This run uses the IHP SG13G2 PDK with a modified .lib file. The gates' delay, capacitance and power values were changed, so the results differ from those of the original IHP SG13G2. The other PDK files (.lef, .gds, wire RC) are unchanged.

==> src/rtl/perf_counter_bank.sv <==
// Multi-channel cycle/performance counter bank watching the register-writeback bus.
// Per-channel IDLE/RUN/DONE control with tick-gated saturating counters, snapshots and indexed readout.
module perf_counter_bank #(
    parameter int unsigned WIDTH      = 32,
    parameter int unsigned NUM_CH     = 4,
    parameter int unsigned DIV_LOG2   = 1,
    parameter int unsigned LED_W      = 3,
    parameter bit          AUTO_START = 1'b1,
    localparam int unsigned SEL_W     = (NUM_CH > 1) ? $clog2(NUM_CH) : 1
) (
    input  logic                      clk,
    input  logic                      rst,
    input  logic                      wb_en,
    input  logic [4:0]                wb_rd,
    input  logic [WIDTH-1:0]          wb_data,
    input  logic [NUM_CH*5-1:0]       cfg_rd,
    input  logic [NUM_CH*WIDTH-1:0]   cfg_data,
    input  logic [NUM_CH-1:0]         start,
    input  logic [NUM_CH-1:0]         clr,
    input  logic                      snap,
    input  logic [SEL_W-1:0]          rd_sel,
    output logic                      tick_out,
    output logic [LED_W-1:0]          led_out,
    output logic [WIDTH-1:0]          rd_count,
    output logic [WIDTH-1:0]          rd_snap,
    output logic [NUM_CH-1:0]         running,
    output logic [NUM_CH-1:0]         done,
    output logic [NUM_CH-1:0]         ovf
);

    typedef enum logic [1:0] {
        ST_IDLE = 2'd0,
        ST_RUN  = 2'd1,
        ST_DONE = 2'd2
    } state_t;

    localparam state_t RST_STATE = AUTO_START ? ST_RUN : ST_IDLE;

    logic                 w_tick;
    logic [LED_W-1:0]     r_led;
    logic [NUM_CH-1:0]    w_match;

    state_t               r_state     [NUM_CH];
    state_t               w_state_nxt [NUM_CH];
    logic [WIDTH-1:0]     r_count     [NUM_CH];
    logic [WIDTH-1:0]     w_count_nxt [NUM_CH];
    logic [WIDTH-1:0]     r_snap      [NUM_CH];
    logic [NUM_CH-1:0]    r_ovf;
    logic [NUM_CH-1:0]    w_ovf_nxt;

    // Clock-enable divider: tick on the all-ones phase, or every cycle with no divider.
    generate
        if (DIV_LOG2 == 0) begin : g_no_div
            assign w_tick = 1'b1;
        end else begin : g_div
            logic [DIV_LOG2-1:0] r_div_cnt;
            always_ff @(posedge clk) begin
                if (rst) r_div_cnt <= '0;
                else     r_div_cnt <= r_div_cnt + DIV_LOG2'(1);
            end
            assign w_tick = &r_div_cnt;
        end
    endgenerate

    assign tick_out = w_tick;

    always_ff @(posedge clk) begin
        if (rst) r_led <= '0;
        else     r_led <= r_led + LED_W'(1);
    end

    assign led_out = r_led;

    always_comb begin
        w_match = '0;
        for (int unsigned i = 0; i < NUM_CH; i++) begin
            w_match[i] = wb_en && (wb_rd == cfg_rd[5*i +: 5])
                               && (wb_data == cfg_data[WIDTH*i +: WIDTH]);
        end
    end

    // Channel next-state: clr beats start, start beats the stop match.
    always_comb begin
        w_ovf_nxt = r_ovf;
        for (int unsigned i = 0; i < NUM_CH; i++) begin
            w_state_nxt[i] = r_state[i];
            w_count_nxt[i] = r_count[i];
            if (clr[i]) begin
                w_state_nxt[i] = ST_IDLE;
                w_count_nxt[i] = '0;
                w_ovf_nxt[i]   = 1'b0;
            end else if (start[i]) begin
                w_state_nxt[i] = ST_RUN;
                w_count_nxt[i] = '0;
                w_ovf_nxt[i]   = 1'b0;
            end else if (r_state[i] == ST_RUN) begin
                if (w_tick) begin
                    if (&r_count[i]) w_ovf_nxt[i]   = 1'b1;
                    else             w_count_nxt[i] = r_count[i] + WIDTH'(1);
                end
                if (w_match[i]) w_state_nxt[i] = ST_DONE;
            end
        end
    end

    always_ff @(posedge clk) begin
        if (rst) begin
            r_ovf <= '0;
            for (int unsigned i = 0; i < NUM_CH; i++) begin
                r_state[i] <= RST_STATE;
                r_count[i] <= '0;
                r_snap[i]  <= '0;
            end
        end else begin
            r_ovf <= w_ovf_nxt;
            for (int unsigned i = 0; i < NUM_CH; i++) begin
                r_state[i] <= w_state_nxt[i];
                r_count[i] <= w_count_nxt[i];
                if (snap) r_snap[i] <= r_count[i];
            end
        end
    end

    assign ovf = r_ovf;

    // Zero-latency readout; an out-of-range select reads zero.
    always_comb begin
        rd_count = '0;
        rd_snap  = '0;
        for (int unsigned i = 0; i < NUM_CH; i++) begin
            if (rd_sel == SEL_W'(i)) begin
                rd_count = r_count[i];
                rd_snap  = r_snap[i];
            end
        end
    end

    always_comb begin
        running = '0;
        done    = '0;
        for (int unsigned i = 0; i < NUM_CH; i++) begin
            running[i] = (r_state[i] == ST_RUN);
            done[i]    = (r_state[i] == ST_DONE);
        end
    end

endmodule

==> config.mk <==
export PLATFORM = ihp-sg13g2
export DESIGN_NAME = perf_counter_bank
export DESIGN_NICKNAME = d
export VERILOG_FILES = /design/src/rtl/perf_counter_bank.sv
export SDC_FILE = /design/constraint.sdc
export NUM_CORES = 1
export LEC_CHECK = 0
export BUFFER_PORTS_ARGS = -buffer_cell sg13g2_buf_1
export CAP_MARGIN = 20
export CORE_MARGIN = 35
export CORE_UTILIZATION = 50
export CTS_CLUSTER_SIZE = 7
export DETAILED_ROUTE_END_ITERATION = 12
export LIB_FILES = /design/modified/sg13g2_stdcell_typ_1p20V_25C.lib
export PLACE_DENSITY_LB_ADDON = 0.05
export SLEW_MARGIN = 30
export SYNTH_ARGS = -nofsm -noshare
export SYNTH_HDL_FRONTEND = slang
export SYNTH_SLANG_ARGS = --single-unit
export TNS_END_PERCENT = 30
==> constraint.sdc <==
create_clock -name clk -period 3.1 [get_ports clk]
set_input_delay 0.465 -clock clk [delete_from_list [all_inputs] [get_ports clk]]
set_output_delay 0.465 -clock clk [all_outputs]
set_load 0.01 [all_outputs]
==> ihp-sg13g2_excerpts/config.mk <==
# Some lines of ihp-sg13g2/config.mk
# A value set with ?= is a default, which the design's own settings replace.
export DONT_USE_CELLS += \
sg13g2_lgcp_1 \
sg13g2_sighold \
sg13g2_slgcp_1 \
sg13g2_dfrbp_2
export MIN_ROUTING_LAYER    ?= Metal2
export MAX_ROUTING_LAYER    ?= Metal5
==> ihp-sg13g2_excerpts/tech.lef <==
# Some lines of ihp-sg13g2/lef/sg13g2_tech.lef
LAYER Metal2
  TYPE ROUTING ;
  DIRECTION VERTICAL ;
  PITCH 0.48 ;
  WIDTH 0.20 ;
END Metal2
LAYER Metal3
  TYPE ROUTING ;
  DIRECTION HORIZONTAL ;
  PITCH 0.42 ;
  WIDTH 0.20 ;
END Metal3
LAYER Metal4
  TYPE ROUTING ;
  DIRECTION VERTICAL ;
  PITCH 0.48 ;
  WIDTH 0.20 ;
END Metal4
LAYER Metal5
  TYPE ROUTING ;
  DIRECTION HORIZONTAL ;
  PITCH 0.42 ;
  WIDTH 0.20 ;
END Metal5
# Some lines of ihp-sg13g2/lef/sg13g2_stdcell.lef
SITE CoreSite
  CLASS CORE ;
  SIZE 0.48 BY 3.78 ;
END CoreSite
==> ihp-sg13g2_excerpts/setRC.tcl <==
# Some lines of ihp-sg13g2/setRC.tcl
# kohm/um and pF/um, for estimates until the routed wires are extracted.
set_layer_rc -layer Metal2 -resistance 2.53519E-03 -capacitance 1.69121E-04
set_layer_rc -layer Metal3 -resistance 1.54329E-03 -capacitance 1.82832E-04
set_layer_rc -layer Metal4 -resistance 6.31424E-04 -capacitance 1.66454E-04
set_layer_rc -layer Metal5 -resistance 6.84051E-04 -capacitance 8.57431E-05
set_wire_rc -signal -resistance 2.07259E-03 -capacitance 1.73072E-04
set_wire_rc -clock -resistance 2.48603E-03 -capacitance 1.44812E-04
==> ihp-sg13g2_excerpts/modified/cells.lib <==
/* Modified .lib (not the original IHP SG13G2 values) */
/* Excerpt of the modified library that the flow read. Cells: for some kinds of gate, the type with
   the most instances after synthesis of run 1. Some cells of the worst setup path after layout of
   run 1 are included. Delay tables are given for some arcs of that path, cut to the rows and
   columns near its slews and loads. Further tables are examples, with their first few index points
   only. Everything else is left out. */
/* /design/modified/sg13g2_stdcell_typ_1p20V_25C.lib (modified) */
library (sg13g2_stdcell_typ_1p20V_25C) {
  delay_model : table_lookup;
  capacitive_load_unit (1,pf);
  leakage_power_unit : "1pW";
  time_unit : "1ns";
  voltage_unit : "1V";
  nom_voltage : 1.2;
  power_lut_template (POWER_7x7ds1) {
    variable_1 : input_transition_time;
    variable_2 : total_output_net_capacitance;
  }
  lu_table_template (TIMING_DELAY_7x7ds1) {
    variable_1 : input_net_transition;
    variable_2 : total_output_net_capacitance;
  }
  power_lut_template (passive_POWER_7x1ds1) {
    variable_1 : input_transition_time;
  }
  cell (sg13g2_a21oi_1) {
    area : 9.072;
    cell_leakage_power : 73.2653;
    pin (Y) {
      direction : "output";
      function : "!((A1*A2)+B1)";
      timing () {
        related_pin : "A2";
        timing_sense : negative_unate;
        timing_type : combinational;
        cell_rise (TIMING_DELAY_7x7ds1) {
          index_1 ("0.0966, 0.174");
          index_2 ("0.001, 0.0234, 0.039");
          values ( \
            "0.0864495, 0.228422, 0.32253", \
            "0.104141, 0.257375, 0.352388" \
          );
        }
      }
      internal_power () {
        related_pin : "B1";
        rise_power (POWER_7x7ds1) {
          index_1 ("0.0186, 0.0966");
          index_2 ("0.001, 0.0234, 0.039");
          values ( \
            "0.00335127, 0.00401991, 0.00395823", \
            "0.00326244, 0.00364802, 0.00371979" \
          );
        }
      }
    }
    pin (A1) {
      direction : "input";
      capacitance : 0.0037674;
    }
    pin (A2) {
      direction : "input";
      capacitance : 0.00381186;
    }
    pin (B1) {
      direction : "input";
      capacitance : 0.00359786;
    }
  }
  cell (sg13g2_and2_1) {
    area : 9.072;
    cell_leakage_power : 92.1987;
    pin (X) {
      direction : "output";
      function : "(A*B)";
    }
    pin (A) {
      direction : "input";
      capacitance : 0.00246628;
    }
    pin (B) {
      direction : "input";
      capacitance : 0.00246004;
    }
  }
  cell (sg13g2_and4_1) {
    area : 14.5152;
    pin (X) {
      direction : "output";
      function : "(A*B*C*D)";
      timing () {
        related_pin : "A";
        timing_sense : positive_unate;
        timing_type : combinational;
        cell_rise (TIMING_DELAY_7x7ds1) {
          index_1 ("0.0966, 0.174");
          index_2 ("0.001, 0.0234");
          values ( \
            "0.21579, 0.34112", \
            "0.252637, 0.379342" \
          );
        }
      }
    }
    pin (A) {
      direction : "input";
      capacitance : 0.00229868;
    }
    pin (B) {
      direction : "input";
      capacitance : 0.00242092;
    }
    pin (C) {
      direction : "input";
      capacitance : 0.00241645;
    }
    pin (D) {
      direction : "input";
      capacitance : 0.00242418;
    }
  }
  cell (sg13g2_buf_1) {
    area : 7.2576;
    cell_leakage_power : 61.7775;
    pin (X) {
      direction : "output";
      function : "A";
      timing () {
        related_pin : "A";
        timing_sense : positive_unate;
        timing_type : combinational;
        cell_fall (TIMING_DELAY_7x7ds1) {
          index_1 ("0.174, 0.3294, 0.6408, 1.263");
          index_2 ("0.001, 0.0234");
          values ( \
            "0.170782, 0.264812", \
            "0.215015, 0.315234", \
            "0.273245, 0.384381", \
            "0.343934, 0.474509" \
          );
        }
      }
    }
    pin (A) {
      direction : "input";
      capacitance : 0.0027387;
    }
  }
  cell (sg13g2_dfrbpq_1) {
    area : 48.9888;
    cell_leakage_power : 387.992;
    pin (Q) {
      direction : "output";
      function : "IQ";
      timing () {
        related_pin : "CLK";
        timing_sense : non_unate;
        timing_type : rising_edge;
        cell_rise (TIMING_DELAY_7x7ds1) {
          index_1 ("0.0186, 0.0966, 0.174");
          index_2 ("0.0234, 0.039");
          values ( \
            "0.254789, 0.304603", \
            "0.298657, 0.348604", \
            "0.328037, 0.377972" \
          );
        }
      }
    }
    pin (CLK) {
      direction : "input";
      capacitance : 0.0025758;
      internal_power () {
        rise_power (passive_POWER_7x1ds1) {
          index_1 ("0.0186, 0.0966");
          values ( \
            "0.0112677, 0.0108737" \
          );
        }
      }
    }
    pin (D) {
      direction : "input";
      capacitance : 0.00132025;
    }
    pin (RESET_B) {
      direction : "input";
      capacitance : 0.00473059;
    }
    ff (IQ,IQN) {
      clear : "RESET_B'";
      clocked_on : "CLK";
      next_state : "D";
    }
  }
  cell (sg13g2_inv_1) {
    area : 5.4432;
    cell_leakage_power : 50.4026;
    pin (Y) {
      direction : "output";
      function : "!(A)";
      timing () {
        related_pin : "A";
        timing_sense : negative_unate;
        timing_type : combinational;
        cell_rise (TIMING_DELAY_7x7ds1) {
          index_1 ("0.0186, 0.0966");
          index_2 ("0.001, 0.0234");
          values ( \
            "0.0339318, 0.14008", \
            "0.0657251, 0.210175" \
          );
        }
      }
    }
    pin (A) {
      direction : "input";
      capacitance : 0.00255203;
    }
  }
  cell (sg13g2_mux4_1) {
    area : 38.1024;
    cell_leakage_power : 339.432;
    pin (X) {
      direction : "output";
      function : "(A0*(!S0*!S1))+(A1*(S0*!S1))+(A2*(!S0*S1))+(A3*(S0*S1))";
      timing () {
        related_pin : "A0";
        timing_sense : positive_unate;
        timing_type : combinational;
        cell_rise (TIMING_DELAY_7x7ds1) {
          index_1 ("0.0186, 0.0966, 0.174");
          index_2 ("0.001, 0.0234");
          values ( \
            "0.174616, 0.275812", \
            "0.216466, 0.317834", \
            "0.251464, 0.354035" \
          );
        }
      }
      internal_power () {
        related_pin : "S1";
        rise_power (POWER_7x7ds1) {
          index_1 ("0.0186, 0.0966, 0.174");
          index_2 ("0.001, 0.0234, 0.039");
          values ( \
            "0.010188, 0.0105979, 0.0106605", \
            "0.0105899, 0.0110864, 0.011119", \
            "0.0109625, 0.011338, 0.0114367" \
          );
        }
      }
    }
    pin (A0) {
      direction : "input";
      capacitance : 0.00322758;
    }
    pin (A1) {
      direction : "input";
      capacitance : 0.0032013;
    }
    pin (A2) {
      direction : "input";
      capacitance : 0.00322602;
    }
    pin (A3) {
      direction : "input";
      capacitance : 0.00329766;
    }
    pin (S0) {
      direction : "input";
      capacitance : 0.00956858;
    }
    pin (S1) {
      direction : "input";
      capacitance : 0.00582094;
    }
  }
  cell (sg13g2_nand2_1) {
    area : 7.2576;
    cell_leakage_power : 66.6214;
    pin (Y) {
      direction : "output";
      function : "!(A*B)";
    }
    pin (A) {
      direction : "input";
      capacitance : 0.00242418;
    }
    pin (B) {
      direction : "input";
      capacitance : 0.00250162;
    }
  }
  cell (sg13g2_nand3b_1) {
    area : 12.7008;
    pin (Y) {
      direction : "output";
      function : "!(!A_N*B*C)";
      timing () {
        related_pin : "B";
        timing_sense : negative_unate;
        timing_type : combinational;
        cell_fall (TIMING_DELAY_7x7ds1) {
          index_1 ("0.0966, 0.174");
          index_2 ("0.001, 0.0234");
          values ( \
            "0.129645, 0.361502", \
            "0.156825, 0.411264" \
          );
        }
      }
    }
    pin (A_N) {
      direction : "input";
      capacitance : 0.00186695;
    }
    pin (B) {
      direction : "input";
      capacitance : 0.0024974;
    }
    pin (C) {
      direction : "input";
      capacitance : 0.00251147;
    }
  }
  cell (sg13g2_nor2_1) {
    area : 7.2576;
    cell_leakage_power : 65.5096;
    pin (Y) {
      direction : "output";
      function : "!(A+B)";
    }
    pin (A) {
      direction : "input";
      capacitance : 0.00322312;
    }
    pin (B) {
      direction : "input";
      capacitance : 0.0030942;
    }
  }
  cell (sg13g2_nor4_1) {
    area : 10.8864;
    pin (Y) {
      direction : "output";
      function : "!(A+B+C+D)";
      timing () {
        related_pin : "B";
        timing_sense : negative_unate;
        timing_type : combinational;
        cell_rise (TIMING_DELAY_7x7ds1) {
          index_1 ("0.0966, 0.174");
          index_2 ("0.001, 0.0234, 0.039");
          values ( \
            "0.223097, 0.662735, 0.964235", \
            "0.250584, 0.697182, 0.999313" \
          );
        }
      }
    }
    pin (A) {
      direction : "input";
      capacitance : 0.00316595;
    }
    pin (B) {
      direction : "input";
      capacitance : 0.00318318;
    }
    pin (C) {
      direction : "input";
      capacitance : 0.00315067;
    }
    pin (D) {
      direction : "input";
      capacitance : 0.00300255;
    }
  }
  cell (sg13g2_o21ai_1) {
    area : 9.072;
    cell_leakage_power : 64.5864;
    pin (Y) {
      direction : "output";
      function : "!((A1+A2)*B1)";
      timing () {
        related_pin : "A1";
        timing_sense : negative_unate;
        timing_type : combinational;
        cell_rise (TIMING_DELAY_7x7ds1) {
          index_1 ("0.0186, 0.0966");
          index_2 ("0.001, 0.0234");
          values ( \
            "0.0828835, 0.277297", \
            "0.118232, 0.31748" \
          );
        }
      }
    }
    pin (A1) {
      direction : "input";
      capacitance : 0.00370871;
    }
    pin (A2) {
      direction : "input";
      capacitance : 0.00367466;
    }
    pin (B1) {
      direction : "input";
      capacitance : 0.00353059;
    }
  }
  cell (sg13g2_or3_1) {
    area : 12.7008;
    cell_leakage_power : 64.6192;
    pin (X) {
      direction : "output";
      function : "(A+B+C)";
      timing () {
        related_pin : "A";
        timing_sense : positive_unate;
        timing_type : combinational;
        cell_rise (TIMING_DELAY_7x7ds1) {
          index_1 ("0.0186, 0.0966, 0.174");
          index_2 ("0.001, 0.0234, 0.039");
          values ( \
            "0.060683, 0.124265, 0.165353", \
            "0.0991155, 0.163068, 0.204118", \
            "0.125245, 0.190224, 0.231238" \
          );
        }
      }
    }
    pin (A) {
      direction : "input";
      capacitance : 0.00262017;
    }
    pin (B) {
      direction : "input";
      capacitance : 0.00255291;
    }
    pin (C) {
      direction : "input";
      capacitance : 0.00242711;
    }
  }
  cell (sg13g2_tiehi) {
    area : 7.2576;
    cell_leakage_power : 28.4524;
    pin (L_HI) {
      direction : "output";
      function : "1";
    }
  }
  cell (sg13g2_xnor2_1) {
    area : 14.5152;
    cell_leakage_power : 165.552;
    pin (Y) {
      direction : "output";
      function : "!(A^B)";
      timing () {
        related_pin : "A";
        timing_sense : non_unate;
        timing_type : combinational;
        cell_rise (TIMING_DELAY_7x7ds1) {
          index_1 ("0.0186, 0.0966");
          index_2 ("0.001, 0.0234");
          values ( \
            "0.0576599, 0.1976", \
            "0.0868541, 0.231698" \
          );
        }
      }
    }
    pin (A) {
      direction : "input";
      capacitance : 0.00674615;
    }
    pin (B) {
      direction : "input";
      capacitance : 0.00610597;
    }
  }
}
Results with the modified .lib:
-- The excerpt's cells in the synthesized netlist of run 1
- cells by type (cell type ; count ; area (µm²)):
    dfrbpq_1 ; 272 ; 13325.0
    a21oi_1 ; 204 ; 1850.7
    nand2_1 ; 181 ; 1313.6
    buf_1 ; 161 ; 1168.5
    xnor2_1 ; 85 ; 1233.8
    nor2_1 ; 79 ; 573.4
    o21ai_1 ; 73 ; 662.3
    mux4_1 ; 64 ; 2438.6
    or3_1 ; 57 ; 723.9
    nor4_1 ; 44 ; 479.0
    and2_1 ; 40 ; 362.9
    inv_1 ; 29 ; 157.9
    and4_1 ; 21 ; 304.8
    nand3b_1 ; 9 ; 114.3
    tiehi ; 1 ; 7.3
    types not in the excerpt (22) ; 616 ; 7174.1
    all cells ; 1936 ; 31889.9

-- Slew, load and delay along the final worst setup path of run 1
Extracted parasitics: loads include the wires, and delays are computed at the effective capacitance, not at the whole load.
- kind: register to register
- launch clock arrival: 0.5986 ns
- arc by arc (cell type ; arc ; edges ; wire delay to the input (ns) ; input slew (ns) ; fanout ; load (pF) ; arc delay (ns)):
    dfrbpq_1 ; CLK -> Q ; rise -> rise ; 0.0000 ; 0.0461 ; 8 ; 0.0353 ; 0.3081
    and4_1 ; A -> X ; rise -> rise ; 0.0004 ; 0.1707 ; 5 ; 0.0213 ; 0.3654
    nand4_1 ; A -> Y ; rise -> fall ; 0.0005 ; 0.1664 ; 2 ; 0.0232 ; 0.4760
    buf_1 ; A -> X ; fall -> fall ; 0.0007 ; 0.4565 ; 4 ; 0.0220 ; 0.3368
    nor4_1 ; B -> Y ; fall -> rise ; 0.0003 ; 0.1376 ; 1 ; 0.0121 ; 0.4575
    buf_1 ; A -> X ; rise -> rise ; 0.0002 ; 0.5059 ; 2 ; 0.0128 ; 0.3144
    nand3b_1 ; B -> Y ; rise -> fall ; 0.0002 ; 0.1150 ; 1 ; 0.0046 ; 0.1739
    a21oi_1 ; A2 -> Y ; fall -> rise ; 0.0000 ; 0.1380 ; 1 ; 0.0027 ; 0.1073
- arrival: 3.1403 ns
- required time: 3.5414 ns
- path slack: 0.4010 ns

Results with the modified .lib:
==> results of run 1 <==
==> routing by layer <==
| layer | share of wire (%) | routed length (um) |
|---|---|---|
| Metal2 | 48 | 39800 |
| Metal3 | 48 | 39600 |
| Metal4 | 3.2 | 2620 |
| Metal5 | 0.030 | 25 |
==> cell type report <==
class | instances | area (um^2)
Inverter | 29 | 158
Multi-Input combinational cell | 1343 | 15500
Timing Repair Buffer | 456 | 3530
Fill cell | 3443 | 26500
Clock buffer | 50 | 2030
Sequential cell | 272 | 13300
Tie cell | 272 | 1970
==> sequential cells by signal, summed over array words and instances, names as in the netlist <==
register,flops
tick_out,1
r_count,128
led_out,3
r_snap,128
r_state,8
ovf,4
==> synth_stat cells, types with 29 or more instances <==
| master | number | area, um^2 |
|---|---|---|
| buf_2 | 68 | 617 |
| nand2b_1 | 165 | 1500 |
| mux4_1 | 64 | 2440 |
| xor2_1 | 63 | 914 |
| dfrbpq_1 | 272 | 13300 |
| and2_1 | 40 | 363 |
| nor4_1 | 44 | 479 |
| a21oi_1 | 204 | 1850 |
| nand3_1 | 44 | 399 |
| or3_1 | 57 | 724 |
| buf_4 | 35 | 508 |
| nand4_1 | 70 | 762 |
| buf_1 | 161 | 1170 |
| inv_1 | 29 | 158 |
| o21ai_1 | 73 | 662 |
| xnor2_1 | 85 | 1230 |
| nand2_1 | 181 | 1310 |
| nor3_1 | 40 | 363 |
| nor2_1 | 79 | 573 |
==> final timing paths <==
| check | startpoint | end | slack, ns | cells past startpoint |
|---|---|---|---|---|
| setup / recovery | r_count[2][5] | r_count[2][23] | 0.40 | 7 |
| hold reg to reg | ovf[3] | ovf[3] | 0.37 | 2 |
| setup reg to reg | r_count[2][5] | r_count[2][23] | 0.40 | 7 |
| hold / removal | clr[2] | r_state[0][4] | 0.13 | 2 |
==> worst max-delay path, delay by kind of cell (launching register included) <==
| family | cells | cell delay, ns |
|---|---|---|
| AND/OR/NAND/NOR | 4 | 1.48 |
| buffers and inverters | 2 | 0.65 |
| flip-flops | 1 | 0.31 |
| AO/OA/AOI/OAI | 1 | 0.11 |
==> where the power goes <==
| part | switching [W] | internal (W) | total (W) |
|---|---|---|---|
| Combinational | 0.000290 | 0.000342 | 0.000632 |
| Sequential | 0.00000650 | 0.00483 | 0.00483 |
| Clock | 0.00115 | 0.00326 | 0.00440 |
| Total | 0.00144 | 0.00843 | 0.00987 |
==> per-stage QoR <==
stage	util [%]	area, um^2	total power [W]	worst slack [ns]	hold slack [ns]
floorplan	-	33900	0.00533	0.554	0.351
finish	57.9	36500	0.00987	0.401	0.127
CTS	57.9	36500	0.00989	0.460	0.0846
global route	57.9	36500	0.0101	0.201	0.0971
detailed placement	54.7	34500	0.00553	0.457	0.367
global placement	54.7	34400	0.00552	0.524	0.347
==> cell families after synthesis <==
family / Yosys count / synth area share, %
muxes: 84 / 8.78
other: 1 / 0.0228
and+or+nand+nor: 809 / 24.0
buffers and inverters: 320 / 9.68
DFF: 272 / 41.8
xor gates and xnor gates: 148 / 6.74
AOI/OAI and AO/OA: 302 / 8.98
==> flow_metrics.env, run 1 <==
export IMPL_post_cts_setup_buffer_count=0
export IMPL_num_vias=14862
export IMPL_grt_pass1_wl_mm=117
export IMPL_die_area_um2=104000
export IMPL_ioPinCount=279
export IMPL_vias_per_cell=6.14
export IMPL_path_class="flop to flop"
export IMPL_cts_root_buf="buf_8"
export IMPL_worstMarginPinSlew_ns=0.753
export IMPL_clock_path_buffers=3
export IMPL_relSlewSlack_pct=70.0
export IMPL_fmaxAchievable_mhz=371
export IMPL_start_kind="flop"
export IMPL_postSynthCellCount=1936
export IMPL_die_width_um=323
export IMPL_io_buffers=278
export IMPL_routabilityCongestion=0.660
export IMPL_post_route_min_period_ns=2.70
export IMPL_setup_violations=0
export IMPL_cts_made_buffers=48
export IMPL_initialDrtViolationCount=847
export IMPL_grt_max_degree=9
export IMPL_drt_pass1_iter_count=5
export IMPL_p_per_area_nw_per_um2=270
export IMPL_wl_per_cell_um=33.9
export IMPL_grt_util_metal2_pct=22.6
export IMPL_layout_nets=2621
export IMPL_antenna_found_initial=0
export IMPL_peakVddDrop_uv=4550
export IMPL_diodes=0
export IMPL_final_cell_mix="buf_1, dfrbpq_1, tiehi"
export IMPL_grt_busiest_layer="Metal2"
export IMPL_h_tree_depth=3
export IMPL_syn_cell_area_um2=31900
export IMPL_setup_tns_ns=0
export IMPL_clock_sinks=272
export IMPL_worst_endpoint_required_ns=3.54
export IMPL_slew_violations=0
export IMPL_finClkSkew_ns=0.0201
export IMPL_status="finished clean"
export IMPL_use_metal3_pct=17.6
export IMPL_drv_cap=0
export IMPL_gr_total_overflow=0
export IMPL_ys_seq_area_share_pct=41.8
export IMPL_grt_pass1_vias=15262
export IMPL_drive_gt1_share_pct=4.38
export IMPL_crit_path_max_fanout=8
export IMPL_final_cells=2422
export IMPL_die_h_um=323
export IMPL_hold_violations=0
export IMPL_crit_path_top_delay_cell="nand4_1"
export IMPL_synth_seq_cells=272
export IMPL_synth_ff_type="dfrbpq_1"
export IMPL_dp_cells=2372
export IMPL_drc=0
export IMPL_ctsResizeCount=0
export IMPL_hold_path_class="input pin to flop"
export IMPL_tap_cells=0
export IMPL_synth_cell_type_count=37
export IMPL_final_common_cell="buf_1"
export IMPL_clk_latency_ns=0.60
export IMPL_ys_warn_count=1
export IMPL_rows=66
export IMPL_fin_crit_sh_pct=87.1
export IMPL_clk_pin_slew_ns=0.05
export IMPL_syn_area_per_cell_um2=16.5
export IMPL_worstPathCellList="and4_1 > nand4_1 > buf_1 > nor4_1 > buf_1 > nand3b_1 > a21oi_1"
export IMPL_hpwl_mm=68.4
export IMPL_cts_tree="done"
export IMPL_worst_path_most_repeated_cell="buf_1"
export IMPL_ctsHoldBuffers=0
export IMPL_cpPeakStageDelay_ns=0.48
export IMPL_grt_total_usage_pct=10.0
export IMPL_cp_arrival_ns=3.14
export IMPL_grtUsagemetal4_pct=0.412
export IMPL_rsz0062_at_grt="no"
export IMPL_core_area_um2=63000
export IMPL_p_leak_nw=974
export IMPL_drv_fanout=0
export IMPL_area_delta_synth_final_pct=14.4
export IMPL_endpoint_kind="flop"
export IMPL_ant_nets=0
export IMPL_initial_core_util_pct=50.6
export IMPL_drt_wl_total_mm=82.0
Note: power is estimated with default switching activity, not from simulation.
==> run 2: changes to the inputs <==
--- a/config.mk
+++ b/config.mk
@@ -5,12 +5,12 @@
 export SDC_FILE = /design/constraint.sdc
 export NUM_CORES = 1
 export LEC_CHECK = 0
-export BUFFER_PORTS_ARGS = -buffer_cell sg13g2_buf_1
 export CAP_MARGIN = 20
 export CORE_MARGIN = 35
 export CORE_UTILIZATION = 50
 export CTS_CLUSTER_SIZE = 7
 export DETAILED_ROUTE_END_ITERATION = 12
+export DONT_BUFFER_PORTS = 1
 export LIB_FILES = /design/modified/sg13g2_stdcell_typ_1p20V_25C.lib
 export PLACE_DENSITY_LB_ADDON = 0.05
 export SLEW_MARGIN = 30
Results with the modified .lib:
==> flow_metrics.env, run 2 (synthesized netlist as in run 1, its figures left out) <==
export IMPL_rsz0062_at_grt="no"
export IMPL_routabilityCongestion=0.767
export IMPL_startpoint="r_count[3][9]"
export IMPL_h_tree_depth=3
export IMPL_endpoint_kind="flop"
export IMPL_initial_core_util_pct=50.6
export IMPL_cp_arrival_ns=3.05
export IMPL_wl_metal4_mm=2.89
export IMPL_post_cts_setup_buffer_count=0
export IMPL_ctsResizeCount=0
export IMPL_n_fill_cell=3508
export IMPL_crit_path_top_delay_cell="nand4_1"
export IMPL_grt_pass1_vias=13502
export IMPL_drt_pass1_iter_count=4
export IMPL_gr_total_overflow=0
export IMPL_holdCritStartpoint="rst"
export IMPL_clk_latency_ns=0.60
export IMPL_min_path_cells=1
export IMPL_antenna_found_initial=0
export IMPL_peakVddDrop_uv=6050
export IMPL_die_h_um=323
export IMPL_io_buffers=0
export IMPL_drv_fanout=0
export IMPL_drv_cap=0
export IMPL_grt_max_degree=257
export IMPL_die_area_um2=104000
export IMPL_regToRegSetupSlack_ns=0.50
export IMPL_hpwl_mm=59.8
export IMPL_ant_nets=0
export IMPL_worst_endpoint_required_ns=3.55
export IMPL_post_route_min_period_ns=2.60
export IMPL_cpPeakStageDelay_ns=0.64
export IMPL_worst_path_most_repeated_cell="nand4_1"
export IMPL_crit_family="simple AND/OR/NAND/NOR gates"
export IMPL_drc=0
export IMPL_wl_metal2_mm=36.7
export IMPL_p_leak_nw=1050
export IMPL_reg_top3="r_count (128), r_snap (128), r_state (8)"
export IMPL_drt_wl_total_mm=76.2
export IMPL_worstMarginPinSlew_ns=0.691
export IMPL_cts_tree="done"
export IMPL_failed_checks="hold timing"
export IMPL_r2r_end="r_count[3][27]"
export IMPL_wl_metal3_mm=36.6
export IMPL_slew_violations=0
export IMPL_area_delta_synth_final_pct=5.20
export IMPL_path_class="flop to flop"
export IMPL_pre_cts_slack_ns=0.530
export IMPL_cts_root_buf="buf_8"
export IMPL_setup_tns_ns=0
export IMPL_p_per_area_nw_per_um2=285
export IMPL_wl_per_cell_um=37.4
export IMPL_cts_made_buffers=48
export IMPL_rows=66
export IMPL_clk_pin_slew_ns=0.04
export IMPL_final_cell_mix="dfrbpq_1, tiehi, a21oi_1"
export IMPL_setup_ws_ns=0.503
export IMPL_finClkSkew_ns=0.0161
export IMPL_setup_violations=0
export IMPL_die_width_um=323
export IMPL_crit_path_max_fanout=8
export IMPL_clock_path_buffers=3
export IMPL_tap_cells=0
export IMPL_layout_nets=2235
export IMPL_grt_total_usage_pct=9.32
export IMPL_final_cells=2036
export IMPL_whs_ns=-0.0468
export IMPL_r2r_start="r_count[3][9]"
export IMPL_num_vias=13487
export IMPL_clock_sinks=272
export IMPL_initialDrtViolationCount=659
export IMPL_fmaxAchievable_mhz=385
export IMPL_relSlewSlack_pct=72.5
export IMPL_ioPinCount=279
export IMPL_hold_path_class="input pin to flop"
export IMPL_r2r_cells=5
export IMPL_core_area_um2=63000
export IMPL_dp_cells=1980
export IMPL_whs_endpoint="r_snap[3][3]"
export IMPL_vias_per_cell=6.62
export IMPL_drive_gt1_share_pct=4.27
export IMPL_grt_pass1_wl_mm=108
export IMPL_worstPathCellList="and4_1 > nand4_1 > nor3_2 > nand4_1 > mux2_1"
export IMPL_crit_buf_inv=0
export IMPL_start_kind="flop"
export IMPL_hold_violations=48
export IMPL_diodes=0
export IMPL_status="finished, violations left"
export IMPL_fin_crit_sh_pct=83.8
[run 2: per-layer routing]
layer / vias to the layer above / global-route usage, % / share of wire (%)
Metal1: 6812 / - / -
Metal2: 6382 / 21.1 / 48
Metal4: 4 / 0.486 / 3.8
Metal5: - / 0 / 0.050
Metal3: 289 / 16.2 / 48
[run 2: timing repair]
item / in CTS / in global routing
hold buffers: 4 / 0
hold endpoints to repair: 16 / 0
setup endpoints to repair: 0 / 0
[run 2: final cells by class]
cell class | count | area [um^2] | share of cell area (%)
multi-input combinational | 1343 | 15500 | 46.1
clock buffer | 50 | 2030 | 6.06
sequential | 272 | 13300 | 39.7
tie | 272 | 1970 | 5.88
inverter | 29 | 158 | 0.471
timing repair buffer | 70 | 588 | 1.75
[run 2: how the worst max path moves through the flow]
stage	to	slack, ns	cells past startpoint
CTS	r_count[1][12]	0.50	8
finish	r_count[3][27]	0.50	5
detailed placement	r_count[1][7]	0.53	8
floorplan	rd_count[10]	0.55	3
global route	r_count[1][12]	0.27	8
global placement	r_count[0][5]	0.58	6
[run 2: worst register-to-register path: stages, from the launching register on]
cell and delay, ns:
dfrbpq_1 0.29, and4_1 0.40, nand4_1 0.64, nor3_2 0.48, nand4_1 0.39, mux2_1 0.26
[run 2: per-stage QoR]
| stage | utilization (%) | hold slack (ns) | cell area, um^2 | total power [W] |
|---|---|---|---|---|
| after floorplan | - | 0.351 | 33900 | 0.00533 |
| after global placement | 49.9 | 0.365 | 31400 | 0.00526 |
| after detailed placement | 49.9 | 0.369 | 31400 | 0.00526 |
| after CTS | 53.2 | 0.000784 | 33500 | 0.00962 |
| after global routing | 53.3 | 0.00589 | 33500 | 0.00980 |
| final | 53.3 | -0.0468 | 33500 | 0.00958 |
[run 2: where the power goes]
part	switching (W)	internal [W]	total [W]
Sequential	0.00000803	0.00483	0.00484
Combinational	0.000125	0.000235	0.000360
Clock	0.00112	0.00326	0.00438
Total	0.00126	0.00832	0.00958
